File: config.mk
export PLATFORM = asap7
export DESIGN_NAME = tq_ram_1p_arb
export DESIGN_NICKNAME = d
export VERILOG_FILES = /design/src/rtl/tq_ram_1p_arb.sv
export SDC_FILE = /design/constraint.sdc
export NUM_CORES = 1
export LEC_CHECK = 0
export BUFFER_PORTS_ARGS = -buffer_cell BUFx2_ASAP7_75t_R
export CAP_MARGIN = 10
export CORE_MARGIN = 1.2
export CORE_UTILIZATION = 46
export CORNER = BC
export DETAILED_ROUTE_END_ITERATION = 10
export GPL_ROUTABILITY_DRIVEN = 0
export PLACE_DENSITY = 0.82
export SLEW_MARGIN = 20
export SYNTH_ARGS = -nofsm -noshare
export SYNTH_HDL_FRONTEND = slang
export SYNTH_SLANG_ARGS = --single-unit
File: constraint.sdc
# times in ps, capacitances in fF
create_clock -name clk -period 210 [get_ports clk]
set_input_delay 21 -clock clk [delete_from_list [all_inputs] [get_ports clk]]
set_output_delay 21 -clock clk [all_outputs]
set_load 5 [all_outputs]
File: src/rtl/tq_ram_1p_arb.sv
// Round-robin arbiter with optional burst locking.
// Shares one single-port TQ SRAM between a writer (port A) and a reader (port B).
module tq_ram_1p_arb #(
    parameter int unsigned Word_Width = 16,
    parameter int unsigned Addr_Width = 5
) (
    input  logic                  clk,
    input  logic                  rst_n,
    input  logic                  a_req_i,
    input  logic                  a_lock_i,
    input  logic                  a_wen_i,
    input  logic [Addr_Width-1:0] a_addr_i,
    input  logic [Word_Width-1:0] a_data_i,
    output logic                  a_gnt_o,
    output logic                  a_rvalid_o,
    input  logic                  b_req_i,
    input  logic                  b_lock_i,
    input  logic                  b_wen_i,
    input  logic [Addr_Width-1:0] b_addr_i,
    input  logic [Word_Width-1:0] b_data_i,
    output logic                  b_gnt_o,
    output logic                  b_rvalid_o,
    output logic [Word_Width-1:0] rdata_o,
    output logic                  ram_cen_o,
    output logic                  ram_oen_o,
    output logic                  ram_wen_o,
    output logic [Addr_Width-1:0] ram_addr_o,
    output logic [Word_Width-1:0] ram_data_o,
    input  logic [Word_Width-1:0] ram_data_i
);

    typedef enum logic [1:0] {
        IDLE  = 2'd0,
        OWN_A = 2'd1,
        OWN_B = 2'd2
    } state_t;

    state_t                state_q, state_d;
    logic                  last_gnt_q, last_gnt_d;   // 0 = A, 1 = B
    logic                  a_gnt, b_gnt;
    logic                  a_rvalid_q, b_rvalid_q;
    logic [Addr_Width-1:0] addr_q;
    logic [Word_Width-1:0] data_q;

    // Grant decision and next state; grants are combinational with the request
    always_comb begin
        state_d = state_q;
        a_gnt   = 1'b0;
        b_gnt   = 1'b0;
        case (state_q)
            IDLE: begin
                if (a_req_i && (!b_req_i || last_gnt_q)) begin
                    a_gnt = 1'b1;
                end else if (b_req_i) begin
                    b_gnt = 1'b1;
                end
                if (a_gnt && a_lock_i) begin
                    state_d = OWN_A;
                end else if (b_gnt && b_lock_i) begin
                    state_d = OWN_B;
                end
            end
            OWN_A: begin
                a_gnt = a_req_i;
                if (!a_req_i || !a_lock_i) begin
                    state_d = IDLE;
                end
            end
            OWN_B: begin
                b_gnt = b_req_i;
                if (!b_req_i || !b_lock_i) begin
                    state_d = IDLE;
                end
            end
            default: state_d = IDLE;
        endcase
        if (!rst_n) begin
            a_gnt = 1'b0;
            b_gnt = 1'b0;
        end
        last_gnt_d = a_gnt ? 1'b0 : (b_gnt ? 1'b1 : last_gnt_q);
    end

    // State, fairness pointer, read-valid pipeline and held RAM address/data
    always_ff @(posedge clk) begin
        if (!rst_n) begin
            state_q    <= IDLE;
            last_gnt_q <= 1'b1;
            a_rvalid_q <= 1'b0;
            b_rvalid_q <= 1'b0;
            addr_q     <= '0;
            data_q     <= '0;
        end else begin
            state_q    <= state_d;
            last_gnt_q <= last_gnt_d;
            a_rvalid_q <= a_gnt && a_wen_i;
            b_rvalid_q <= b_gnt && b_wen_i;
            addr_q     <= ram_addr_o;
            data_q     <= ram_data_o;
        end
    end

    // Idle cycles keep address/data at their last driven values to limit toggling
    always_comb begin
        ram_cen_o  = !(a_gnt || b_gnt);
        ram_wen_o  = 1'b1;
        ram_addr_o = addr_q;
        ram_data_o = data_q;
        if (a_gnt) begin
            ram_wen_o  = a_wen_i;
            ram_addr_o = a_addr_i;
            ram_data_o = a_data_i;
        end else if (b_gnt) begin
            ram_wen_o  = b_wen_i;
            ram_addr_o = b_addr_i;
            ram_data_o = b_data_i;
        end
        if (!rst_n) begin
            ram_addr_o = '0;
            ram_data_o = '0;
        end
    end

    assign ram_oen_o  = 1'b0;
    assign a_gnt_o    = a_gnt;
    assign b_gnt_o    = b_gnt;
    assign a_rvalid_o = a_rvalid_q && rst_n;
    assign b_rvalid_o = b_rvalid_q && rst_n;
    assign rdata_o    = ram_data_i;

endmodule

==> tab_implementation.tex, run 1 <==
\begin{tabular}{lr}
\hline
Metric & Value \\
\hline
\multicolumn{2}{l}{\textbf{Setup path}} \\
Critical Setup Path Class & reg2out \\
List of cells traversed by the critical path & AND3x1, OR3x2, BUFx6f, BUFx12f, OAI21x1, AOI21x1, BUFx3 \\
Arrival time worst endpoint & 211 ps \\
Crit path max fanout & 5 \\
Largest stage delay on the critical path & between 40 and 50 ps \\
Critical Path RT & 189 ps \\
Largest delay contributor family on the critical path & buffers and inverters \\
Crit end category & output pin \\
Nature of the critical path startpoint & register \\
Total buffers and inverters traversed by the critical path & 3 \\
Max stage delay cell, worst path & DFFHQNx1 \\
\multicolumn{2}{l}{\textbf{Cells and area}} \\
Share of cells above drive strength 1 & a little under three fifths \\
Antenna diodes & 0 \\
Finished Layout Cells & 370 \\
Total number of nets in the final design & 385 \\
Area delta synth->final & 51.4\% \\
\multicolumn{2}{l}{\textbf{Power and ir drop}} \\
Cell Pwr Density & between 15,000 and 20,000 mW/mm² \\
Power Internal & 0.000370 W \\
Logic gate share of total power & a little under half \\
Clock power frac & 15.9\% \\
Switching power & 0.000194 W \\
Peak VDD IR & about 3800 µV \\
Sw frac & 34.4\% \\
Portion of total power attributed to sequential cells & a little under two fifths \\
Leakage dissipation & about 25 nW \\
\multicolumn{2}{l}{\textbf{Clock network}} \\
Number of buffers created by CTS & 3 \\
Sink count of the clock tree & 26 \\
Clock transition at the registers of the reported paths & $\sim$33 ps \\
CTS tree & built \\
Max H-tree Level & 1 \\
Maximum root-to-sink buffer count & 2 \\
Clock insertion delay at the later pin of the skew report & 38 ps \\
Buffer type at the clock tree root & BUFx2 \\
\multicolumn{2}{l}{\textbf{Logic synthesis}} \\
Primary flip-flop cell chosen by synthesis mapping & DFFHQNx1 \\
Cell type with the highest aggregate area in the netlist & DFFHQNx1 \\
Total of warnings raised by yosys & 1 \\
Avg Inst Size Synth & 0.120 µm² \\
Count of different cell masters after synthesis & 22 \\
Post-synthesis instance area & 24.8 µm² \\
Area share of the largest cell type after synthesis & 30.6\% \\
Number of synthesized register bits & 26 \\
Top post-synthesis cells by area & DFFHQNx1, AOI21x1, OA211x2 \\
Post-Syn Nets & roughly 270 \\
Commonest cells in the synthesized netlist & AOI21x1, BUFx2, DFFHQNx1 \\
Number of cells produced by synthesis & 207 \\
Async SR Flop Fraction & 0\% \\
Dominant cell by count in the synthesized netlist & AOI21x1 \\
Share of synthesized area occupied by flip-flops and latches & 30.6\% \\
\multicolumn{2}{l}{\textbf{Timing}} \\
Post-route clock period utilization & 111\% \\
Worst setup slack after layout & -22.2 ps \\
Unrepaired setup endpoints after global routing & true \\
Actual transition at the worst max-transition pin & 64.7 ps \\
Tmin final & approximately 230 ps \\
Setup Viol. Count Final & 22 \\
Clock Skew & 3.26 ps \\
Final number of hold-violating endpoints & 0 \\
Fmax & roughly 4300 MHz \\
Final max-slew violation count & 0 \\
Worst slew slack as a fraction of its limit & between 70\% and 80\% \\
\multicolumn{2}{l}{\textbf{Floorplan}} \\
Die Wd & 9.74 µm \\
Initial core utilization & 48.5\% \\
Core region area & 51.2 µm² \\
Core Rows & 26 \\
Die Ht & 9.74 µm \\
Number of I/O pins & 110 \\
Die outline area & 94.9 µm² \\
\multicolumn{2}{l}{\textbf{Run status}} \\
Violations in the final reports & setup timing \\
Status & finished, violations left \\
\multicolumn{2}{l}{\textbf{Place}} \\
Number of cells after detailed placement & 311 \\
Place WS & 15.3 ps \\
HPWL Detailed & around 450 µm \\
Buffers added on ports & 76 \\
\multicolumn{2}{l}{\textbf{Hold path}} \\
Kind of path behind the tightest hold check & in2reg \\
\multicolumn{2}{l}{\textbf{Global routing}} \\
M4 track demand over resource in global routing & 4.27\% \\
Grt M3 use & 16.3\% \\
Vias in the first global route & between 2,000 and 2,500 \\
Maximum number of pins on one net before global-route repair & 23 \\
Global-route usage over all layers & 8.03\% \\
Global route total overflow & 0 \\
Grt M2 use & 14.9\% \\
Global-route layer with the greatest usage & M3 \\
Wire length of the first global-routing pass & approximately 1000 µm \\
\multicolumn{2}{l}{\textbf{Job}} \\
Maximum capacitance violations & 0 \\
\multicolumn{2}{l}{\textbf{Detailed routing}} \\
Number of remaining DRC errors & 0 \\
Routed len/inst & 1.84 µm \\
Initial detailed-routing violation count & 18 \\
DR vias & roughly 2,300 \\
Vias per cell & 6.27 \\
Number of antenna-violating nets in the routed design & 0 \\
TritonRoute pass-1 iters & 4 \\
Final wirelength & around 680 µm \\
\hline
\end{tabular}
==> registers in the layout, indices dropped and copies added, names as in the netlist <==
register / flops
data_q: 16
a_rvalid_q: 1
last_gnt_q: 1
addr_q: 5
state_q: 2
b_rvalid_q: 1
==> cell usage in the layout, fill, tap and decap left out, drive strengths merged <==
cell      n
OA22      1
BUF     146
AOI21    40
AND2      5
DFFHQN   26
OA21      2
AOI211    1
TIELO     1
NOR2      3
OAI21    21
AO21     21
AND3      3
OA211    21
NAND2     2
OR3       1
INV      24
==> cells by family after synthesis <==
kind of cell	count (synthesis)	share of synthesized area, %
other	1	0.176
flip-flops	26	30.6
AO/OA/AOI/OAI	107	48.1
buffers and inverters	59	15.8
AND/OR/NAND/NOR	14	5.41
==> worst reg2reg max path: stages (launching register included) <==
cell      delay (ps)
DFFHQNx1          48
AND3x1            21
OR3x2             21
BUFx6f            19
BUFx12f           15
OAI21x1           12
BUFx3             16
BUFx3             12
AOI21x1            8
==> per-layer routing <==
layer  up-vias  wire length, µm
M7           -                0
M6           0                0
M5           8               40
M4          62               90
M3         154              321
M2        1182              226
M1         915                -
==> final timing paths <==
check,from,end,slack [ps],cells after the start
hold / removal,b_lock_i,state_q[1],5,3
setup reg to reg,state_q[0],data_q[6],29,8
hold reg to reg,data_q[8],data_q[8],49,2
setup / recovery,state_q[0],ram_data_o[15],-22,7
==> layout make-up <==
cell class | count | area [µm²]
clock buffer | 4 | 0.335
fill | 240 | 13.6
inverter | 24 | 1.09
multi-input combinational | 121 | 13.3
sequential | 26 | 7.58
tap | 52 | 1.52
tie | 1 | 0.0437
timing repair buffer | 142 | 13.6
==> what timing repair did <==
action,in CTS,in global routing
endpoints found under the setup margin,22,22
hold endpoints to repair,7,0
resized for setup,45,13
pin swaps,21,19
hold buffers,7,0
setup buffers,35,9
cloned,2,2
==> power by group through the flow <==
stage                     Combinational, W  Sequential [W]   Clock, W
after global placement            0.000192        0.000220          0
final                             0.000261        0.000213  0.0000894
after CTS                         0.000245        0.000213  0.0000905
after detailed placement          0.000194        0.000220          0
after global routing              0.000270        0.000214  0.0000954
after floorplan                   0.000161        0.000220          0
==> through the flow <==
step / instance area (µm²) / power [W] / hold WS [ps] / setup TNS (ps) / utilization, %
after CTS: 36.0 / 0.000549 / 4.62 / -414 / 70.3
final: 37.6 / 0.000564 / 4.79 / -400 / 73.4
after global routing: 37.6 / 0.000579 / 3.42 / -553 / 73.4
after global placement: 30.2 / 0.000413 / 35.9 / 0 / 59.0
after detailed placement: 30.2 / 0.000414 / 36.2 / 0 / 59.0
after floorplan: 24.8 / 0.000381 / 24.0 / 0 / -
Note: power is estimated with default switching activity, not from simulation.
==> inputs of run 2 (changes only) <==
ABC_AREA = 1   (was default)
CORE_UTILIZATION = 47   (was 46)
SETUP_SLACK_MARGIN = 30.0   (was default)
==> run 2 against run 1 <==
The run still ends with setup timing unresolved. Sequential power grew 4%. Register-to-register slack is essentially flat. Design area grew 4.5%. Die area grew 5.8%. Global-route usage shrank 0.43 points. Flip-flop and latch count is the same.
==> tab_implementation.tex, run 2 <==
\begin{tabular}{lr}
\hline
Metric & Value \\
\hline
\multicolumn{2}{l}{\textbf{Run status}} \\
Status & finished, violations left \\
Violations in the final reports & setup timing \\
\multicolumn{2}{l}{\textbf{Timing}} \\
Final max-slew violation count & 0 (unchanged) \\
Actual transition at the worst max-transition pin & 70.8 ps (+6.10 ps) \\
Worst slew slack as a fraction of its limit & 77.9\% (-1.9 points) \\
Clock Skew & 3.06 ps (-0.194 ps) \\
Final number of hold-violating endpoints & 0 (unchanged) \\
Unrepaired setup endpoints after global routing & true \\
Post-route clock period utilization & 109\% (-1.5 points) \\
Worst setup slack after layout & -19.0 ps (+3.18 ps) \\
Setup Viol. Count Final & 23 (+4.5\%) \\
Setup total negative slack & -357 ps (+43.0 ps) \\
Fmax & 4370 MHz (+1.4\%) \\
Tmin final & 229 ps (-3.18 ps) \\
\multicolumn{2}{l}{\textbf{Detailed routing}} \\
Final wirelength & 632 µm (-6.9\%) \\
Routed len/inst & 1.64 µm (-11\%) \\
Wire length on M2 & 198 µm (-12\%) \\
M4 Routed Length & 65 µm (-28\%) \\
Number of remaining DRC errors & 0 (unchanged) \\
DR vias & 2,428 (+4.6\%) \\
Routed M3 length & 313 µm (-2.5\%) \\
Vias per cell & 6.29 (+0.27\%) \\
Number of antenna-violating nets in the routed design & 0 (unchanged) \\
TritonRoute pass-1 iters & 4 (unchanged) \\
Initial detailed-routing violation count & 39 (+21) \\
\multicolumn{2}{l}{\textbf{Power and ir drop}} \\
Leakage dissipation & 23.0 nW (-6.7\%) \\
Cell Pwr Density & 15,400 mW/mm² (+2.5\%) \\
Overall power of the completed layout & 0.000604 W (+7.1\%) \\
Peak VDD IR & 4410 µV (+16\%) \\
\multicolumn{2}{l}{\textbf{Logic synthesis}} \\
Avg Inst Size Synth & 0.130 µm² (+8.5\%) \\
Dominant cell by count in the synthesized netlist & OAI21x1 \\
Fraction of the mapped netlist area in adder cells & 0\% (unchanged) \\
Primary flip-flop cell chosen by synthesis mapping & DFFHQNx1 \\
Area fraction in compound gates after synthesis & 48.6\% (+0.50 points) \\
Number of cells produced by synthesis & 210 (+1.4\%) \\
Commonest cells in the synthesized netlist & OAI21x1, AOI21x1, DFFHQNx1 \\
Share of synthesized area occupied by flip-flops and latches & 27.8\% (-2.8 points) \\
Post-synthesis instance area & 27.3 µm² (+10\%) \\
Post-Syn Nets & 276 (+1.1\%) \\
Dominant combinational cell family by area after synthesis & compound AO/OA/AOI/OAI gates \\
Async SR Flop Fraction & 0\% (unchanged) \\
Total of warnings raised by yosys & 1 (unchanged) \\
Post-synthesis xor/xnor area fraction & 0\% (unchanged) \\
Count of different cell masters after synthesis & 23 (+4.5\%) \\
Cell type with the highest aggregate area in the netlist & OAI21x1 \\
Number of synthesized register bits & 26 (unchanged) \\
Simple-gate share of the synthesized area & 9.77\% (+4.4 points) \\
Area share of the largest cell type after synthesis & 28.2\% (-2.4 points) \\
Top post-synthesis cells by area & OAI21x1, DFFHQNx1, AOI21x1 \\
\multicolumn{2}{l}{\textbf{Hold path}} \\
Kind of path behind the tightest hold check & in2reg \\
\multicolumn{2}{l}{\textbf{Setup path}} \\
Largest stage delay on the critical path & 51 ps (+4 ps) \\
Arrival time worst endpoint & 208 ps (-3 ps) \\
Critical Setup Path Class & reg2out \\
Nature of the critical path startpoint & register \\
Largest delay contributor family on the critical path & buffers and inverters \\
List of cells traversed by the critical path & NAND2x2, NOR2x2, NAND2x2, BUFx4, AOI21x1, BUFx3 \\
Total buffers and inverters traversed by the critical path & 2 (-1) \\
Crit end category & output pin \\
Max stage delay cell, worst path & DFFHQNx2 \\
R2R Setup Slk & 29 ps (about the same) \\
Critical Path RT & 189 ps (about the same) \\
Critical path's most frequent cell & NAND2x2 \\
Crit path max fanout & 10 (+5) \\
\multicolumn{2}{l}{\textbf{Cells and area}} \\
Leading cell types in the layout, fill and taps excluded & BUFx2, OAI21x1, BUFx3, AOI21x1, DFFHQNx1 \\
Finished Layout Cells & 386 (+4.3\%) \\
Post-route core utilization & 71.2\% (-2.2 points) \\
Leading registers by flop count & data\_q: 16 flops, addr\_q: 5 flops, state\_q: 2 flops \\
Share of cells above drive strength 1 & 52.1\% (-4.2 points) \\
Antenna diodes & 0 (unchanged) \\
Top register by number of flip-flops & data\_q \\
Total number of nets in the final design & 399 (+3.6\%) \\
Number of flip-flops in the largest register & 16 (unchanged) \\
Area delta synth->final & 43.7\% \\
Most frequent standard cell in the layout excluding fill and tap cells & BUFx2 \\
\multicolumn{2}{l}{\textbf{Job}} \\
Maximum capacitance violations & 0 (unchanged) \\
\multicolumn{2}{l}{\textbf{Floorplan}} \\
Die outline area & 100 µm² (+5.8\%) \\
Initial core utilization & 49.6\% (+1.1 points) \\
Core Rows & 27 (+3.8\%) \\
Die Wd & 10.0 µm (+2.9\%) \\
Number of I/O pins & 110 (unchanged) \\
Die Ht & 10.0 µm (+2.9\%) \\
Core region area & 55.1 µm² (+7.7\%) \\
\multicolumn{2}{l}{\textbf{Global routing}} \\
Global route total overflow & 0 (unchanged) \\
Global-route usage over all layers & 7.60\% (-0.43 points) \\
Wire length of the first global-routing pass & 1000 µm (-0.69\%) \\
Vias in the first global route & 2,427 (+7.3\%) \\
Maximum number of pins on one net before global-route repair & 23 (unchanged) \\
\multicolumn{2}{l}{\textbf{Clock network}} \\
Number of buffers created by CTS & 3 (unchanged) \\
CTS tree & built \\
Buffer type at the clock tree root & BUFx2 \\
Maximum root-to-sink buffer count & 2 (unchanged) \\
Clock insertion delay at the later pin of the skew report & 37 ps (about the same) \\
Sink count of the clock tree & 26 (unchanged) \\
Max H-tree Level & 1 (unchanged) \\
Clock transition at the registers of the reported paths & 33 ps (about the same) \\
\multicolumn{2}{l}{\textbf{Place}} \\
Number of cells after detailed placement & 318 (+2.3\%) \\
HPWL Detailed & 463 µm (+3.3\%) \\
Buffers added on ports & 76 (unchanged) \\
\hline
\end{tabular}
run 2: through the flow:
stage	hold slack, ps	cell area, µm²	setup slack, ps
4_1_cts	2.22	37.9	-18.9
2_1_floorplan	22.6	27.3	31.8
5_1_grt	3.10	39.2	-25.6
6_report	2.72	39.2	-19.0
3_5_place_dp	36.4	32.6	11.9
3_3_place_gp	36.2	32.6	15.0
run 2: worst register-to-register path, stage delays in order (launching register included):
cell	delay (ps)
DFFHQNx2	51
NAND2x2	19
NOR2x2	12
NAND2x2	20
BUFx6f	21
OAI21x1	12
BUFx3	18
AOI21x1	8
BUFx3	13
run 2: report_power, final:
part | switching, W | internal, W | leakage [nW] | total, W
logic | 0.000163 | 0.000129 | 18.5 | 0.000292
registers | 0.0000113 | 0.000211 | 4.29 | 0.000222
clock network | 0.0000583 | 0.0000311 | 0.217 | 0.0000894
total | 0.000233 | 0.000371 | 23.0 | 0.000604
run 2: logic make-up (layout without fill, tap and decap cells):
kind of cell           count (synthesis)  in the layout
flip-flops                            26             26
AND/OR/NAND/NOR                       23             23
buffers and inverters                 46            168
other                                  1              1
AO/OA/AOI/OAI                        114            114
run 2: cell type report:
class	instances	area (µm²)
inverter	11	0.598
sequential	26	7.63
clock buffer	4	0.335
fill	291	15.9
multi-input combinational	137	16.0
tie	1	0.0437
timing repair buffer	153	13.1
tap	54	1.57
run 2: per-layer routing:
layer	GRT usage (%)	part of all wire, %
M7	0	0
M6	0	0
M5	4.05	8.9
M4	1.99	10
M3	16.2	50
M2	14.6	31
run 2: what timing repair did:
item	in CTS	in global routing
gates cloned	0	2
hold endpoints to repair	23	0
pin swaps	2	7
hold buffers	44	0
gates resized for setup	42	9
setup buffers	7	11
endpoints found under the setup margin	25	27
run 2: worst paths after layout:
kind	from	depth (start not counted)	end
setup / recovery	state_q[1]	6	ram_data_o[2]
hold / removal	a_lock_i	3	state_q[0]
setup reg to reg	state_q[1]	8	addr_q[4]
hold reg to reg	data_q[15]	4	data_q[15]
==> inputs of run 3 (changes only) <==
GPL_TIMING_DRIVEN = 0   (was default)
==> run 3 against run 2 <==
The flow still finishes with violations (setup timing). Critical endpoint is now ram_data_o[1]. First-iteration DRC count is 10% lower. Count of clock-buffer cells in the layout stayed put. Via count increased by 8.6%. Utilization rose by 7.7 points. Cell count rose by 13%. Flip-flop and latch count unchanged. Total power up 7.5%. Combinational power rose by 16%. Clock power rose by 0.4%.
==> tab_implementation.tex, run 3 (synthesis gave the netlist of run 2 again) <==
\begin{tabular}{lr}
\hline
Metric & Value \\
\hline
\multicolumn{2}{l}{\textbf{Power and ir drop}} \\
Switching power & 0.000254 W (+9.1\%) \\
Portion of total power attributed to sequential cells & 34.1\% (-2.6 points) \\
Leakage dissipation & 26.2 nW (+14\%) \\
Sw frac & 39.1\% (+0.55 points) \\
Peak VDD IR & 4220 µV (-4.2\%) \\
Overall power of the completed layout & 0.000649 W (+7.5\%) \\
Power Internal & 0.000395 W (+6.6\%) \\
Logic gate share of total power & 52.0\% (+3.6 points) \\
Cell Pwr Density & 14,900 mW/mm² (-2.9\%) \\
Clock power frac & 13.8\% (-1.0 points) \\
\multicolumn{2}{l}{\textbf{Place}} \\
Buffers added on ports & 90 (+18\%) \\
Number of cells after detailed placement & 354 (+11\%) \\
Post-place instance area & 35.5 µm² (+8.9\%) \\
HPWL Detailed & 528 µm (+14\%) \\
\multicolumn{2}{l}{\textbf{Floorplan}} \\
Die Wd & 10.0 µm (unchanged) \\
Initial core utilization & 49.6\% (unchanged) \\
Die outline area & 100 µm² (unchanged) \\
Number of I/O pins & 110 (unchanged) \\
Die Ht & 10.0 µm (unchanged) \\
Core Rows & 27 (unchanged) \\
Core region area & 55.1 µm² (unchanged) \\
\multicolumn{2}{l}{\textbf{Timing}} \\
Worst slew slack as a fraction of its limit & 82.7\% (+4.8 points) \\
Post-route clock period utilization & 111\% (+2.1 points) \\
Unrepaired setup endpoints after global routing & true \\
Final max-slew violation count & 0 (unchanged) \\
Tmin final & 234 ps (+4.49 ps) \\
Setup Viol. Count Final & 24 (+4.3\%) \\
Worst setup slack after layout & -23.5 ps (-4.49 ps) \\
Actual transition at the worst max-transition pin & 55.5 ps (-15.3 ps) \\
Final number of hold-violating endpoints & 0 (unchanged) \\
Final hold slack & 3.64 ps (+0.920 ps) \\
Fmax & 4280 MHz (-1.9\%) \\
Clock Skew & 3.41 ps (+0.350 ps) \\
\multicolumn{2}{l}{\textbf{Detailed routing}} \\
Number of remaining DRC errors & 0 (unchanged) \\
Routed len/inst & 1.75 µm (+6.9\%) \\
Wire length on M2 & 257 µm (+30\%) \\
Routed M3 length & 354 µm (+13\%) \\
DR vias & 2,637 (+8.6\%) \\
TritonRoute pass-1 iters & 4 (unchanged) \\
Number of antenna-violating nets in the routed design & 0 (unchanged) \\
Highest routed metal layer & M5 \\
M4 Routed Length & 80 µm (+23\%) \\
Vias per cell & 6.05 (-3.8\%) \\
Initial detailed-routing violation count & 35 (-10\%) \\
Final wirelength & 763 µm (+21\%) \\
\multicolumn{2}{l}{\textbf{Cells and area}} \\
Share of cells above drive strength 1 & 58.4\% (+6.3 points) \\
Area delta synth->final & 59.2\% \\
Leading registers by flop count & data\_q: 16 flops, addr\_q: 5 flops, state\_q: 2 flops \\
Antenna diodes & 0 (unchanged) \\
Top register by number of flip-flops & data\_q \\
Leading cell types in the layout, fill and taps excluded & BUFx2, OAI21x1, BUFx3, AOI21x1, DFFHQNx1 \\
Combined flip-flop and latch cell area & 7.61 µm² (-0.19\%) \\
Number of filler cells placed in the layout & 263 (-9.6\%) \\
Total number of nets in the final design & 449 (+13\%) \\
Area used by multi-input combinational logic & 16.1 µm² (+0.82\%) \\
Number of flip-flops in the largest register & 16 (unchanged) \\
Finished Layout Cells & 436 (+13\%) \\
Post-route cell area & 43.5 µm² (+11\%) \\
Most frequent standard cell in the layout excluding fill and tap cells & BUFx2 \\
\multicolumn{2}{l}{\textbf{Setup path}} \\
Nature of the critical path startpoint & register \\
Critical Path RT & 189 ps (about the same) \\
Crit path max fanout & 6 (-4) \\
Arrival time worst endpoint & 213 ps (+4 ps) \\
Critical Setup Path Class & reg2out \\
Crit end category & output pin \\
\multicolumn{2}{l}{\textbf{Global routing}} \\
Global-route usage over all layers & 8.92\% (+1.3 points) \\
Global route total overflow & 0 (unchanged) \\
Vias in the first global route & 2,622 (+8.0\%) \\
Maximum number of pins on one net before global-route repair & 15 (-35\%) \\
Wire length of the first global-routing pass & 1150 µm (+15\%) \\
\multicolumn{2}{l}{\textbf{Clock network}} \\
Max H-tree Level & 1 (unchanged) \\
Sink count of the clock tree & 26 (unchanged) \\
Maximum root-to-sink buffer count & 2 (unchanged) \\
Clock insertion delay at the later pin of the skew report & 38 ps (about the same) \\
CTS tree & built \\
Number of buffers created by CTS & 3 (unchanged) \\
Buffer type at the clock tree root & BUFx2 \\
Clock transition at the registers of the reported paths & 33 ps (about the same) \\
\multicolumn{2}{l}{\textbf{Run status}} \\
Status & finished, violations left \\
Violations in the final reports & setup timing \\
\multicolumn{2}{l}{\textbf{Job}} \\
Maximum capacitance violations & 0 (unchanged) \\
\multicolumn{2}{l}{\textbf{Hold path}} \\
Kind of path behind the tightest hold check & in2reg \\
\hline
\end{tabular}
==> run 3: cell types whose count changed in the layout (fill, tap and decap cells not counted), sizes merged <==
| cell | before | now |
|---|---|---|
| BUF | 157 | 207 |
==> run 3: power groups by stage <==
stage / Clock (W) / Sequential [W] / Combinational (W)
2_1_floorplan: 0 / 0.000227 / 0.000198
3_3_place_gp: 0 / 0.000228 / 0.000260
3_5_place_dp: 0 / 0.000228 / 0.000263
4_1_cts: 0.0000894 / 0.000221 / 0.000307
5_1_grt: 0.0000932 / 0.000223 / 0.000351
6_report: 0.0000898 / 0.000221 / 0.000338
==> run 3: metal layers <==
metal	vias to the layer above	GRT usage [%]
M7	-	0
M6	0	0
M5	0	5.31
M4	69	2.60
M3	210	17.8
M2	1314	17.9
M1	1044	-
==> run 3: worst max-delay path: stages (launching register included) <==
cell,delay [ps]
DFFHQNx2,51
NAND2x2,19
NOR2x2,16
INVx2,10
NAND2x2,14
BUFx6f,19
OAI21x1,14
AOI21x1,9
BUFx3,18
==> run 3: per-stage QoR <==
stage               util [%]  worst slack [ps]  setup TNS [ps]
finish                  78.9             -23.5            -480
global route            78.9             -30.6            -649
CTS                     73.9             -21.4            -421
detailed placement      64.3              9.22               0
global placement        64.3              10.7               0
floorplan                  -              31.8               0
==> run 3: worst paths after layout <==
check | slack [ps] | startpoint | depth (start not counted) | end
max reg2reg | 22 | state_q[1] | 8 | data_q[4]
min reg2reg | 46 | data_q[14] | 3 | data_q[14]
min | 4 | rst_n | 3 | last_gnt_q
max | -24 | state_q[1] | 8 | ram_data_o[1]
==> run 3: area by class of cell <==
cell class	instances	share of cell area [%]
Multi-Input combinational cell	137	37.1
Timing Repair Buffer	168	31.1
Sequential cell	26	17.5
Buffer	35	8.39
Tap cell	54	3.62
Inverter	11	1.38
Clock buffer	4	0.772
Tie cell	1	0.101
==> run 3: what timing repair did <==
item,in CTS,in global routing
setup endpoints to repair,25,27
endpoints found under the hold margin,24,0
gates resized for setup,39,16
setup buffers,10,21
hold buffers,44,0
pin swaps,2,18
cloned,0,3
